File: src/rtl/spi_host_cmd_master.sv
// Host-side SPI master: frames one accelerator command per transaction (opcode + payload),
// streams LOAD payload from a local source, returns READ_RES/STATUS bytes, tracks irq.
module spi_host_cmd_master #(
    parameter int unsigned CLK_DIV   = 2,
    parameter int unsigned SETUP_CYC = 4,
    parameter int unsigned GAP_CYC   = 8,
    parameter int unsigned HOLD_CYC  = 4
) (
    input  logic       clk,
    input  logic       rst_n,
    input  logic       cmd_valid,
    input  logic [2:0] cmd_op,
    output logic       cmd_ready,
    output logic       wr_req,
    output logic [5:0] wr_idx,
    input  logic [7:0] wr_data,
    output logic       rd_valid,
    output logic [5:0] rd_idx,
    output logic [7:0] rd_data,
    output logic [7:0] status_byte,
    output logic       done,
    output logic       cmd_err,
    output logic       busy,
    input  logic       irq_in,
    output logic       irq_pending,
    output logic       sclk,
    output logic       mosi,
    output logic       cs_n,
    input  logic       miso
);

    typedef enum logic [2:0] {S_IDLE, S_SETUP, S_SHIFT, S_GAP, S_FETCH, S_HOLD} state_t;

    localparam logic [2:0] OP_READ   = 3'd3;
    localparam logic [2:0] OP_STATUS = 3'd4;

    function automatic logic [6:0] n_bytes(input logic [2:0] op);
        case (op)
            3'd0:    n_bytes = 7'd32;
            3'd1:    n_bytes = 7'd16;
            3'd3:    n_bytes = 7'd64;
            3'd4:    n_bytes = 7'd1;
            default: n_bytes = 7'd0;
        endcase
    endfunction

    state_t      state_q, state_d;
    logic [15:0] cnt_q, cnt_d, div_q, div_d;
    logic        sclk_q, sclk_d, mosi_q, mosi_d, cs_n_q, cs_n_d;
    logic [2:0]  bit_q, bit_d, op_q, op_d;
    logic [6:0]  byte_q, byte_d;
    logic [7:0]  tx_q, tx_d, rx_q, rx_d;
    logic        wr_req_q, wr_req_d, rd_valid_q, rd_valid_d;
    logic [5:0]  wr_idx_q, wr_idx_d, rd_idx_q, rd_idx_d;
    logic [7:0]  rd_data_q, rd_data_d, status_q, status_d;
    logic        done_q, done_d, err_q, err_d;
    logic        irq_s1_q, irq_s2_q, irq_s3_q, irq_pend_q, irq_pend_d;
    logic        accept;
    logic [7:0]  opcode;

    assign accept = cmd_valid && (state_q == S_IDLE);
    assign opcode = {1'b0, op_q + 3'd1, 4'h0};

    always_comb begin
        state_d    = state_q;
        cnt_d      = cnt_q;
        div_d      = div_q;
        sclk_d     = sclk_q;
        mosi_d     = mosi_q;
        cs_n_d     = cs_n_q;
        bit_d      = bit_q;
        op_d       = op_q;
        byte_d     = byte_q;
        tx_d       = tx_q;
        rx_d       = rx_q;
        wr_req_d   = 1'b0;
        wr_idx_d   = wr_idx_q;
        rd_valid_d = 1'b0;
        rd_idx_d   = rd_idx_q;
        rd_data_d  = rd_data_q;
        status_d   = status_q;
        done_d     = 1'b0;
        err_d      = 1'b0;
        // A new synchronized irq edge beats a same-cycle clear from READ_RES acceptance
        irq_pend_d = (irq_s2_q & ~irq_s3_q) |
                     (irq_pend_q & ~(accept && cmd_op == OP_READ));

        case (state_q)
            S_IDLE: begin
                if (accept) begin
                    op_d = cmd_op;
                    if (cmd_op > OP_STATUS) begin
                        done_d = 1'b1;
                        err_d  = 1'b1;
                    end else begin
                        state_d = S_SETUP;
                        cs_n_d  = 1'b0;
                        cnt_d   = '0;
                        byte_d  = '0;
                    end
                end
            end
            S_SETUP: begin
                if (cnt_q == 16'(SETUP_CYC - 1)) begin
                    state_d = S_SHIFT;
                    tx_d    = opcode;
                    mosi_d  = opcode[7];
                    div_d   = '0;
                    bit_d   = '0;
                end else begin
                    cnt_d = cnt_q + 16'd1;
                end
            end
            S_SHIFT: begin
                if (div_q == 16'(CLK_DIV - 1)) begin
                    div_d = '0;
                    if (!sclk_q) begin
                        sclk_d = 1'b1;
                        rx_d   = {rx_q[6:0], miso};
                        // byte_q counts the opcode as byte 0, so payload index is byte_q-1
                        if (bit_q == 3'd7 && byte_q != 7'd0 &&
                            (op_q == OP_READ || op_q == OP_STATUS)) begin
                            rd_valid_d = 1'b1;
                            rd_idx_d   = byte_q[5:0] - 6'd1;
                            rd_data_d  = {rx_q[6:0], miso};
                            if (op_q == OP_STATUS) status_d = {rx_q[6:0], miso};
                        end
                    end else begin
                        sclk_d = 1'b0;
                        if (bit_q == 3'd7) begin
                            cnt_d   = '0;
                            byte_d  = byte_q + 7'd1;
                            state_d = (byte_q == n_bytes(op_q)) ? S_HOLD : S_GAP;
                        end else begin
                            bit_d  = bit_q + 3'd1;
                            tx_d   = {tx_q[6:0], 1'b0};
                            mosi_d = tx_q[6];
                        end
                    end
                end else begin
                    div_d = div_q + 16'd1;
                end
            end
            S_GAP: begin
                if (cnt_q == 16'(GAP_CYC - 1)) begin
                    cnt_d = '0;
                    if (op_q <= 3'd1) begin
                        state_d  = S_FETCH;
                        wr_req_d = 1'b1;
                        wr_idx_d = byte_q[5:0] - 6'd1;
                    end else begin
                        state_d = S_SHIFT;
                        tx_d    = '0;
                        mosi_d  = 1'b0;
                        div_d   = '0;
                        bit_d   = '0;
                    end
                end else begin
                    cnt_d = cnt_q + 16'd1;
                end
            end
            S_FETCH: begin
                if (cnt_q == 16'd0) begin
                    cnt_d = 16'd1;
                end else begin
                    state_d = S_SHIFT;
                    tx_d    = wr_data;
                    mosi_d  = wr_data[7];
                    div_d   = '0;
                    bit_d   = '0;
                end
            end
            S_HOLD: begin
                if (cnt_q == 16'(HOLD_CYC - 1)) begin
                    state_d = S_IDLE;
                    cs_n_d  = 1'b1;
                    done_d  = 1'b1;
                end else begin
                    cnt_d = cnt_q + 16'd1;
                end
            end
            default: state_d = S_IDLE;
        endcase
    end

    always_ff @(posedge clk or negedge rst_n) begin
        if (!rst_n) begin
            state_q    <= S_IDLE;
            cnt_q      <= '0;
            div_q      <= '0;
            sclk_q     <= 1'b0;
            mosi_q     <= 1'b0;
            cs_n_q     <= 1'b1;
            bit_q      <= '0;
            op_q       <= '0;
            byte_q     <= '0;
            tx_q       <= '0;
            rx_q       <= '0;
            wr_req_q   <= 1'b0;
            wr_idx_q   <= '0;
            rd_valid_q <= 1'b0;
            rd_idx_q   <= '0;
            rd_data_q  <= '0;
            status_q   <= '0;
            done_q     <= 1'b0;
            err_q      <= 1'b0;
            irq_s1_q   <= 1'b0;
            irq_s2_q   <= 1'b0;
            irq_s3_q   <= 1'b0;
            irq_pend_q <= 1'b0;
        end else begin
            state_q    <= state_d;
            cnt_q      <= cnt_d;
            div_q      <= div_d;
            sclk_q     <= sclk_d;
            mosi_q     <= mosi_d;
            cs_n_q     <= cs_n_d;
            bit_q      <= bit_d;
            op_q       <= op_d;
            byte_q     <= byte_d;
            tx_q       <= tx_d;
            rx_q       <= rx_d;
            wr_req_q   <= wr_req_d;
            wr_idx_q   <= wr_idx_d;
            rd_valid_q <= rd_valid_d;
            rd_idx_q   <= rd_idx_d;
            rd_data_q  <= rd_data_d;
            status_q   <= status_d;
            done_q     <= done_d;
            err_q      <= err_d;
            irq_s1_q   <= irq_in;
            irq_s2_q   <= irq_s1_q;
            irq_s3_q   <= irq_s2_q;
            irq_pend_q <= irq_pend_d;
        end
    end

    assign cmd_ready   = (state_q == S_IDLE);
    assign busy        = (state_q != S_IDLE);
    assign wr_req      = wr_req_q;
    assign wr_idx      = wr_idx_q;
    assign rd_valid    = rd_valid_q;
    assign rd_idx      = rd_idx_q;
    assign rd_data     = rd_data_q;
    assign status_byte = status_q;
    assign done        = done_q;
    assign cmd_err     = err_q;
    assign irq_pending = irq_pend_q;
    assign sclk        = sclk_q;
    assign mosi        = mosi_q;
    assign cs_n        = cs_n_q;

endmodule

File: config.mk
export PLATFORM = asap7
export DESIGN_NAME = spi_host_cmd_master
export DESIGN_NICKNAME = d
export VERILOG_FILES = /design/src/rtl/spi_host_cmd_master.sv
export SDC_FILE = /design/constraint.sdc
export NUM_CORES = 1
export LEC_CHECK = 0
export ABC_AREA = 0
export BUFFER_PORTS_ARGS = -buffer_cell BUFx4_ASAP7_75t_R
export CAP_MARGIN = 20
export CORE_ASPECT_RATIO = 1.1
export CORE_UTILIZATION = 35
export CORNER = BC
export CTS_CLUSTER_DIAMETER = 5
export CTS_CLUSTER_SIZE = 25
export DETAILED_ROUTE_END_ITERATION = 8
export SLEW_MARGIN = 10
export SYNTH_ARGS = -nofsm -noshare
export SYNTH_HDL_FRONTEND = slang
export SYNTH_SLANG_ARGS = --single-unit
File: constraint.sdc
# times in ps, capacitances in fF
create_clock -name clk -period 230 [get_ports clk]
set_input_delay 34.5 -clock clk [delete_from_list [all_inputs] [get_ports clk]]
set_output_delay 34.5 -clock clk [all_outputs]
set_load 5 [all_outputs]
==> results of run 1 <==
==> critical path: stages, from the launching register on <==
cell,delay [ps]
DFFASRHQNx1,50
AND4x1,27
AND5x2,31
AND5x2,33
NOR2x2,18
OA211x2,37
OAI22x1,10
==> through the flow <==
| step | area [µm²] | util |
|---|---|---|
| after CTS | 105 | 0.438 |
| final | 107 | 0.443 |
| after global routing | 107 | 0.443 |
| after global placement | 103 | 0.427 |
| after detailed placement | 103 | 0.427 |
| after floorplan | 90.2 | - |
==> flip-flops by register name (all words and copies together), names as in the netlist, 3 cells and up <==
| signal | cells |
|---|---|
| status_byte | 8 |
| byte_q | 7 |
| state_q | 3 |
| op_q | 3 |
| cnt_q | 16 |
| rd_data | 8 |
| rx_q | 7 |
| tx_q | 7 |
| rd_idx | 6 |
| wr_idx | 6 |
| bit_q | 3 |
| div_q | 16 |
==> power by group <==
| group | leakage (nW) | switching (mW) | internal (mW) |
|---|---|---|---|
| registers | 10.7 | 0.102 | 0.673 |
| clock network | 1.38 | 0.242 | 0.151 |
| logic | 46.1 | 1.12 | 1.07 |
==> layout make-up <==
type / instances / share of cell area
sequential: 101 / 0.359
multi-input combinational: 386 / 0.377
timing repair buffer: 151 / 0.134
clock inverter: 5 / 0.00670
tap: 120 / 0.0328
inverter: 91 / 0.0378
tie: 101 / 0.0414
clock buffer: 11 / 0.0119
==> cell usage in the layout, fill, tap and decap left out, types with 4 or more instances in the layout <==
| master | instances |
|---|---|
| AND2x2 | 17 |
| AND3x1 | 18 |
| AND4x1 | 17 |
| AND5x1 | 4 |
| AO21x1 | 52 |
| AO32x1 | 5 |
| AOI21x1 | 12 |
| BUFx2 | 7 |
| BUFx3 | 85 |
| BUFx4 | 62 |
| BUFx6f | 6 |
| DFFASRHQNx1 | 101 |
| INVx1 | 88 |
| NAND2x1 | 45 |
| NOR2x1 | 30 |
| OA211x2 | 18 |
| OA21x2 | 47 |
| OAI21x1 | 27 |
| OAI22x1 | 9 |
| OR2x2 | 14 |
| OR3x1 | 22 |
| OR4x1 | 9 |
| OR5x1 | 9 |
| TIEHIx1 | 101 |
| XNOR2x2 | 8 |
==> repair_timing <==
item / CTS / global route
pin swaps: 0 / 4
resized for setup: 1 / 5
endpoints found under the hold margin: 38 / 1
hold buffers: 6 / 1
endpoints found under the setup margin: 7 / 29
setup buffers: 1 / 11
cloned: 0 / 1
==> path summary, 6_finish.rpt <==
path	startpoint	to	slack (ps)	cells after the start
max in group asynchronous	rst_n	wr_idx[2]$_DFFE_PN0P_	162	3
worst max register to register	cnt_q[14]$_DFFE_PN0P_	cnt_q[3]$_DFFE_PN0P_	2	6
min in group clk	irq_in	irq_s1_q$_DFF_PN0_	8	3
worst min register to register	irq_s1_q$_DFF_PN0_	irq_s2_q$_DFF_PN0_	31	1
worst min-delay path	rst_n	tx_q[6]$_DFFE_PN0P_	4	2
worst max-delay path	cnt_q[14]$_DFFE_PN0P_	cnt_q[3]$_DFFE_PN0P_	2	6
==> kinds of logic (layout without fill, tap and decap cells) <==
logic type,count (synthesis),count (layout),synth area share
AOI/OAI and AO/OA,179,179,0.229
xor gates and xnor gates,9,9,0.0169
buffers and inverters,131,258,0.0873
DFF,101,101,0.449
other,1,101,0.000513
and+or+nand+nor,198,198,0.217
==> layer usage <==
| metal | up-vias | GRT usage | routed length, µm |
|---|---|---|---|
| M7 | - | 0 | 0 |
| M6 | 0 | 0 | 0 |
| M5 | 0 | 0.0207 | 40 |
| M4 | 36 | 0.0162 | 113 |
| M3 | 247 | 0.129 | 835 |
| M2 | 3465 | 0.164 | 713 |
| M1 | 2448 | - | - |
==> impl_metrics.yaml, run 1 <==
sta:
  setup_slack_ps: 1.65
  min_period_over_period: 0.993
  fmaxAchievable_mhz: 4380
  rsz0062_at_grt: "true"
  drv_slew: 0
  relSlewSlack: 0.638
  hold_violations: 0
  skew_ps: 4.45
  final-setup-viol-count: 0
  tns_ps: 0
  worst_pin_slew_ps: 116
  hold_slack_ps: 3.59
  period_minus_slack_ps: 228
power:
  peakVddDrop_mv: 8.89
  p_total_mw: 3.36
  power.density_nw_per_um2: 31500
  leakagePower_nw: 58.1
detailed_routing:
  first_pass_iters: 4
  drc: 0
  wl_per_cell_um: 1.76
  drt-total-wl_um: 1700
  vias: 6196
  drt-vias-per-instance: 6.41
  drtAntennaViolNets: 0
  drt_iter0_drc: 165
cells_and_area:
  multiInputGateArea_um2: 40.1
  final_cells: 966
  seq_area_um2: 38.3
  nNetsFinal: 857
  drive_above_1_share: 0.340
  area_delta_synth_final_pct: 24.9
  fill_cells: 1276
  diodes: 0
placed_design:
  hpwl_um: 1240
  dp_cells: 930
  numPortBuffers: 53
  dp_slack_ps: -4.76
  place_congestion: 0.545
die:
  row_count: 60
  floorplan.die_area_um2: 310
  start_util: 0.355
  core-area_um2: 241
  die_w_um: 16.9
  io_pins: 54
  dieHeight_um: 18.4
setup_path:
  critPathRequiredTime_ps: 267
  cp.arrival_ps: 265
  critPathLaunchType: "flip-flop"
  crit_type: "flip-flop to flip-flop"
  critPathMaxFanout: 16
  cp-end-kind: "flip-flop"
clock_network:
  htree_levels: 3
  cts_buffer_depth: 2
  clkTransAtPathRegs_ps: 24
  cts.root.buffer_cell: "BUFx4"
  cts.sinks: 101
  cts_buffers: 9
  cts_tree: "built"
  clk_latency_ps: 51
logic_synthesis:
  syn_inst: 619
  synth_ff_type: "DFFASRHQNx1"
  ys_top_cells_by_area: "DFFASRHQNx1 (45%), OA21x2 (5.6%), AO21x1 (5.3%), NAND2x1 (4.7%), INVx1 (4.6%)"
  synth_common_cells: "DFFASRHQNx1 (101), INVx1 (90), AO21x1 (52), OA21x2 (47), NAND2x1 (46)"
  synth_seq_cells: 101
  avgSynthCellArea_um2: 0.138
  synth_most_common_cell: "DFFASRHQNx1"
  syn_area_um2: 85.3
  seq_area_frac_synth: 0.449
  synth_top_area_cell: "DFFASRHQNx1"
  yosys.cell_types.count: 35
  synth_top_area_frac: 0.449
  async_reset_ff_frac: 1.00
  yosys_warnings: 1
min_path:
  min_path_type: "primary input to async pin"
global_routing:
  grt_pass1_wl_um: 2710
  overflow: 0
  grt_usage: 0.0670
  grt_max_degree: 38
  grt_pass1_vias: 5468
job:
  maxCapViolCount: 0
run_status:
  outcome: "finished clean"
Power figures use the tool's default switching activity.
==> run 2: changes to the inputs <==
--- a/config.mk
+++ b/config.mk
@@ -9,11 +9,12 @@
 export BUFFER_PORTS_ARGS = -buffer_cell BUFx4_ASAP7_75t_R
 export CAP_MARGIN = 20
 export CORE_ASPECT_RATIO = 1.1
-export CORE_UTILIZATION = 35
+export CORE_UTILIZATION = 55
 export CORNER = BC
 export CTS_CLUSTER_DIAMETER = 5
 export CTS_CLUSTER_SIZE = 25
 export DETAILED_ROUTE_END_ITERATION = 8
+export PLACE_DENSITY = 0.88
 export SLEW_MARGIN = 10
 export SYNTH_ARGS = -nofsm -noshare
 export SYNTH_HDL_FRONTEND = slang
==> run 2 against run 1 <==
Compared with the run above: via count increased by 3.4%; clock skew shrank 0.79 ps; setup slack improved by 0.67 ps; register-to-register slack barely moved; die area is 33% lower; wire length down 1.4%; sequential cell count unchanged; sequential share of layout area grew 0.44 points; utilization is 24 points higher; critical path depth grew 1; largest cell class unchanged; non-clock buffer count down 7.
==> impl_metrics.yaml, run 2 (synthesis gave the netlist of run 1 again) <==
run_status:
  outcome: "finished clean"
detailed_routing:
  wl_per_cell_um: 1.80
  drtAntennaViolNets: 0
  vias: 6407
  drt_iter0_drc: 214
  first_pass_iters: 5
  drc: 0
  drt-total-wl_um: 1680
  drt-vias-per-instance: 6.85
setup_path:
  cp.arrival_ps: 265
  startpoint: "div_q[2]$_DFFE_PN0P_"
  r2r_start: "div_q[2]$_DFFE_PN0P_"
  cpPeakStageDelay_ps: 59
  r2r-end: "status_byte[5]$_DFFE_PN0P_"
  critPathRequiredTime_ps: 267
  critPathLaunchType: "flip-flop"
  reg2reg_slack_ps: 2
  path_cells: "NAND2x1 > OR5x1 > OR3x1 > OR5x1 > BUFx6f > NAND2x1 > OA21x2"
  cp-end-kind: "flip-flop"
  crit_type: "flip-flop to flip-flop"
  r2r_cells: 7
  worst_path_max_delay_cell: "DFFASRHQNx1"
  critPathMaxFanout: 14
sta:
  min_period_over_period: 0.990
  relSlewSlack: 0.739
  skew_ps: 3.65
  worst_pin_slew_ps: 83.4
  setup_slack_ps: 2.33
  final-setup-viol-count: 0
  hold_slack_ps: 2.77
  period_minus_slack_ps: 228
  rsz0062_at_grt: "true"
  fmaxAchievable_mhz: 4390
  hold_violations: 0
  drv_slew: 0
job:
  maxCapViolCount: 0
die:
  core-area_um2: 153
  row_count: 48
  dieHeight_um: 15.1
  die_w_um: 13.9
  io_pins: 54
  floorplan.die_area_um2: 209
  start_util: 0.557
cells_and_area:
  nNetsFinal: 850
  layout_common_cells: "DFFASRHQNx1 (101), TIEHIx1 (101), INVx1 (89)"
  fill_cells: 737
  finalInstanceArea_um2: 105
  final_cells: 935
  reg_top3: "cnt_q x16, div_q x16"
  area_delta_synth_final_pct: 23.4
  drive_above_1_share: 0.334
  diodes: 0
placed_design:
  place_congestion: 0.551
  dp_slack_ps: 4.26
  dpl_cell_area_um2: 101
  numPortBuffers: 53
  dp_cells: 896
  hpwl_um: 1240
clock_network:
  clkTransAtPathRegs_ps: 22
  cts.sinks: 101
  cts_buffer_depth: 2
  cts.root.buffer_cell: "BUFx4"
  cts_tree: "built"
  clk_latency_ps: 50
  htree_levels: 3
  cts_buffers: 9
global_routing:
  overflow: 0
  grt_pass1_vias: 5909
  grt_pass1_wl_um: 2740
  grt_max_degree: 43
  grt_usage: 0.0989
power:
  p_total_mw: 3.35
  peakVddDrop_mv: 8.97
  leakagePower_nw: 58.0
  power.density_nw_per_um2: 31800
min_path:
  min_from: "cmd_op[0]"
  whs_path_depth: 2
  min_to: "op_q[0]$_DFFE_PN0P_"
  min_path_type: "primary input to flip-flop"
==> run 2: layer usage <==
metal	vias to the layer above	wire length, µm	global-route usage
M1	2434	-	-
M2	3518	552	0.217
M3	414	917	0.215
M4	41	173	0.0269
M5	0	37	0.0229
M6	0	0	0
M7	-	0	0
==> run 2: repair_timing <==
action,4_1_cts,5_1_grt
hold endpoints to repair,25,2
setup buffers,1,16
hold buffers,3,2
pin swaps,0,7
cloned,0,1
endpoints found under the setup margin,1,23
resized for setup,0,4
==> run 2: stage by stage <==
step	utilization	setup TNS, ps
floorplan	-	-130
global placement	0.662	0
detailed placement	0.662	0
CTS	0.675	0
global route	0.687	-21.6
finish	0.687	0
==> run 2: worst max path at each step <==
stage	endpoint	slack [ps]	cells past startpoint
final	status_byte[5]$_DFFE_PN0P_	2	7
after global routing	status_byte[1]$_DFFE_PN0P_	-4	7
after CTS	mosi$_DFFE_PN0P_	0.5	6
after detailed placement	tx_q[1]$_DFFE_PN0P_	4	6
after global placement	tx_q[1]$_DFFE_PN0P_	8	6
after floorplan	status_byte[2]$_DFFE_PN0P_	-17	9
==> run 2: where the power goes <==
group	switching (mW)	internal (mW)
clock network	0.227	0.165
registers	0.117	0.673
logic	1.12	1.05
total	1.46	1.89
==> run 2: layout make-up <==
type,instances,area [µm²],share of cell area
multi-input cells,386,40.1,0.381
clock inverters,4,0.365,0.00346
inverters,91,4.01,0.0381
flip-flops and latches,101,38.3,0.364
repair buffers,144,13.9,0.132
clock buffers,12,1.44,0.0137
tie cells,101,4.42,0.0420
well taps,96,2.80,0.0266
==> run 2: critical path: cells and delay by family, from the launching register on <==
| kind | cells | cell delay (ps) |
|---|---|---|
| AO/OA/AOI/OAI | 1 | 16 |
| buffers and inverters | 1 | 19 |
| flip-flops | 1 | 59 |
| AND/OR/NAND/NOR | 5 | 118 |
==> run 3: changes to the inputs <==
--- a/config.mk
+++ b/config.mk
@@ -6,7 +6,7 @@
 export NUM_CORES = 1
 export LEC_CHECK = 0
 export ABC_AREA = 0
-export BUFFER_PORTS_ARGS = -buffer_cell BUFx4_ASAP7_75t_R
+export BUFFER_PORTS_ARGS = -buffer_cell BUFx2_ASAP7_75t_R
 export CAP_MARGIN = 20
 export CORE_ASPECT_RATIO = 1.1
 export CORE_UTILIZATION = 55
@@ -14,6 +14,7 @@
 export CTS_CLUSTER_DIAMETER = 5
 export CTS_CLUSTER_SIZE = 25
 export DETAILED_ROUTE_END_ITERATION = 8
+export HOLD_SLACK_MARGIN = 15.0
 export PLACE_DENSITY = 0.88
 export SLEW_MARGIN = 10
 export SYNTH_ARGS = -nofsm -noshare
==> run 3 against run 2 <==
Compared with the run above: final cell count is 2.0% higher; setup slack got worse by 0.62 ps; wire length grew 2.5%; combinational power grew 3%; final area hardly changed; global-route usage about the same; register-to-register slack barely moved; critical path type unchanged; highest routed layer unchanged.
==> impl_metrics.yaml, run 3 (synthesis gave the netlist of run 1 again) <==
sta:
  final-setup-viol-count: 0
  tns_ps: 0
  rsz0062_at_grt: "true"
  fmaxAchievable_mhz: 4380
  hold_violations: 0
  period_minus_slack_ps: 228
  worst_pin_slew_ps: 89.3
  drv_slew: 0
  relSlewSlack: 0.721
  skew_ps: 3.77
  min_period_over_period: 0.993
power:
  clkPwrFrac: 0.109
  leakagePower_nw: 56.7
  pwr-share-comb: 0.661
  peakVddDrop_mv: 11.7
  p_seq_frac: 0.230
  intPower_mw: 1.88
  p_sw_mw: 1.49
  p_total_mw: 3.38
  power.density_nw_per_um2: 32100
  swShare: 0.443
setup_path:
  cp_num_cells: 8
  crit_buf_inv: 3
  r2r_cells: 8
  critPathLaunchType: "flip-flop"
  cp.arrival_ps: 265
  cp-end-kind: "flip-flop"
  path_cells: "INVx1 > BUFx3 > NAND2x1 > AOI21x1 > AOI211x1 > BUFx3 > AO21x1 > NAND2x1"
  critPathMaxFanout: 7
  cp_top_family: "compound AO/OA/AOI/OAI gates"
  critPathRequiredTime_ps: 267
  cpPeakStageDelay_ps: 53
  crit_type: "flip-flop to flip-flop"
  worst_path_max_delay_cell: "DFFASRHQNx1"
die:
  die_w_um: 13.9
  floorplan.die_area_um2: 209
  start_util: 0.557
  dieHeight_um: 15.1
  core-area_um2: 153
  io_pins: 54
  row_count: 48
min_path:
  min_path_type: "primary input to async pin"
placed_design:
  place_congestion: 0.566
  numPortBuffers: 53
  hpwl_um: 1220
clock_network:
  cts_buffer_depth: 2
  cts_tree: "built"
  cts.sinks: 101
  cts_buffers: 9
  htree_levels: 3
  cts.root.buffer_cell: "BUFx4"
  clk_latency_ps: 50
  clkTransAtPathRegs_ps: 23
detailed_routing:
  drt-vias-per-instance: 6.88
  drc: 0
  drt-total-wl_um: 1720
  first_pass_iters: 4
  drtAntennaViolNets: 0
  vias: 6565
  drt_iter0_drc: 169
  wl_per_cell_um: 1.81
cells_and_area:
  diodes: 0
  layout_common_cells: "DFFASRHQNx1 (101), TIEHIx1 (101), INVx1 (88)"
  reg_top3: "cnt_q x16, div_q x16"
  drive_above_1_share: 0.353
  nNetsFinal: 869
  area_delta_synth_final_pct: 23.3
global_routing:
  overflow: 0
  grt_pass1_vias: 6017
  grt_pass1_wl_um: 2730
  grt_usage: 0.0985
  grt_max_degree: 37
job:
  maxCapViolCount: 0
run_status:
  outcome: "finished clean"
-- run 3: cell types whose count changed in the layout (fill, tap and decap cells not counted), sizes merged --
| cell | before | now |
|---|---|---|
| NAND2 | 46 | 47 |
| BUF | 156 | 172 |
| INV | 95 | 97 |
-- run 3: per-layer routing --
| metal | up-vias | GRT usage | part of all wire | wire (µm) |
|---|---|---|---|---|
| M1 | 2473 | - | - | - |
| M4 | 45 | 0.0203 | 0.096 | 166 |
| M5 | 0 | 0.0337 | 0.032 | 55 |
| M6 | 0 | 0 | 0 | 0 |
| M3 | 427 | 0.216 | 0.55 | 940 |
| M2 | 3620 | 0.210 | 0.33 | 560 |
| M7 | - | 0 | 0 | 0 |
-- run 3: stage by stage --
step | worst slack, ps | cell area, µm² | util | hold WS (ps) | instances
3_5_place_dp | 4.71 | 100 | 0.654 | 32.0 | 899
3_3_place_gp | 10.0 | 100 | 0.654 | 31.0 | 899
4_1_cts | 0.149 | 103 | 0.674 | 15.1 | 936
5_1_grt | -2.94 | 105 | 0.686 | 16.4 | 954
6_report | 1.70 | 105 | 0.686 | 18.7 | 954
2_1_floorplan | -17.5 | 90.2 | - | 8.71 | 719
-- run 3: final timing paths --
kind	end	slack, ps	startpoint
max	div_q[1]$_DFFE_PN0P_	2	state_q[0]$_DFFE_PN0P_
min	status_byte[7]$_DFFE_PN0P_	19	rst_n
max reg2reg	div_q[1]$_DFFE_PN0P_	2	state_q[0]$_DFFE_PN0P_
min reg2reg	irq_s2_q$_DFF_PN0_	30	irq_s1_q$_DFF_PN0_
max in group asynchronous	byte_q[4]$_DFFE_PN0P_	147	rst_n
min in group clk	irq_s1_q$_DFF_PN0_	19	irq_in
-- run 3: final cells by class --
cell class / instances / area (µm²)
fill: 709 / 48.1
multi-input combinational: 387 / 40.2
sequential: 101 / 38.3
timing repair buffer: 162 / 13.8
tie: 101 / 4.42
inverter: 91 / 4.02
tap: 96 / 2.80
clock buffer: 10 / 1.09
clock inverter: 6 / 0.539
-- run 3: power by group through the flow --
stage / Clock [mW] / Sequential (mW) / Combinational [mW]
2_1_floorplan: 0 / 0.773 / 1.74
3_5_place_dp: 0 / 0.796 / 2.03
4_1_cts: 0.370 / 0.780 / 2.05
3_3_place_gp: 0 / 0.791 / 2.00
6_report: 0.368 / 0.776 / 2.23
5_1_grt: 0.387 / 0.783 / 2.31
-- run 3: worst reg2reg max path, delay by kind of cell, from the launching register on --
kind | cells | stage delay, ps
AO/OA/AOI/OAI | 3 | 72
buffers and inverters | 3 | 70
flip-flops | 1 | 53
AND/OR/NAND/NOR | 2 | 21
-- run 3: timing repair --
action	CTS	global route
hold endpoints to repair	46	0
hold buffers	21	0
setup endpoints to repair	0	28
resized for setup	0	9
setup buffers	0	16
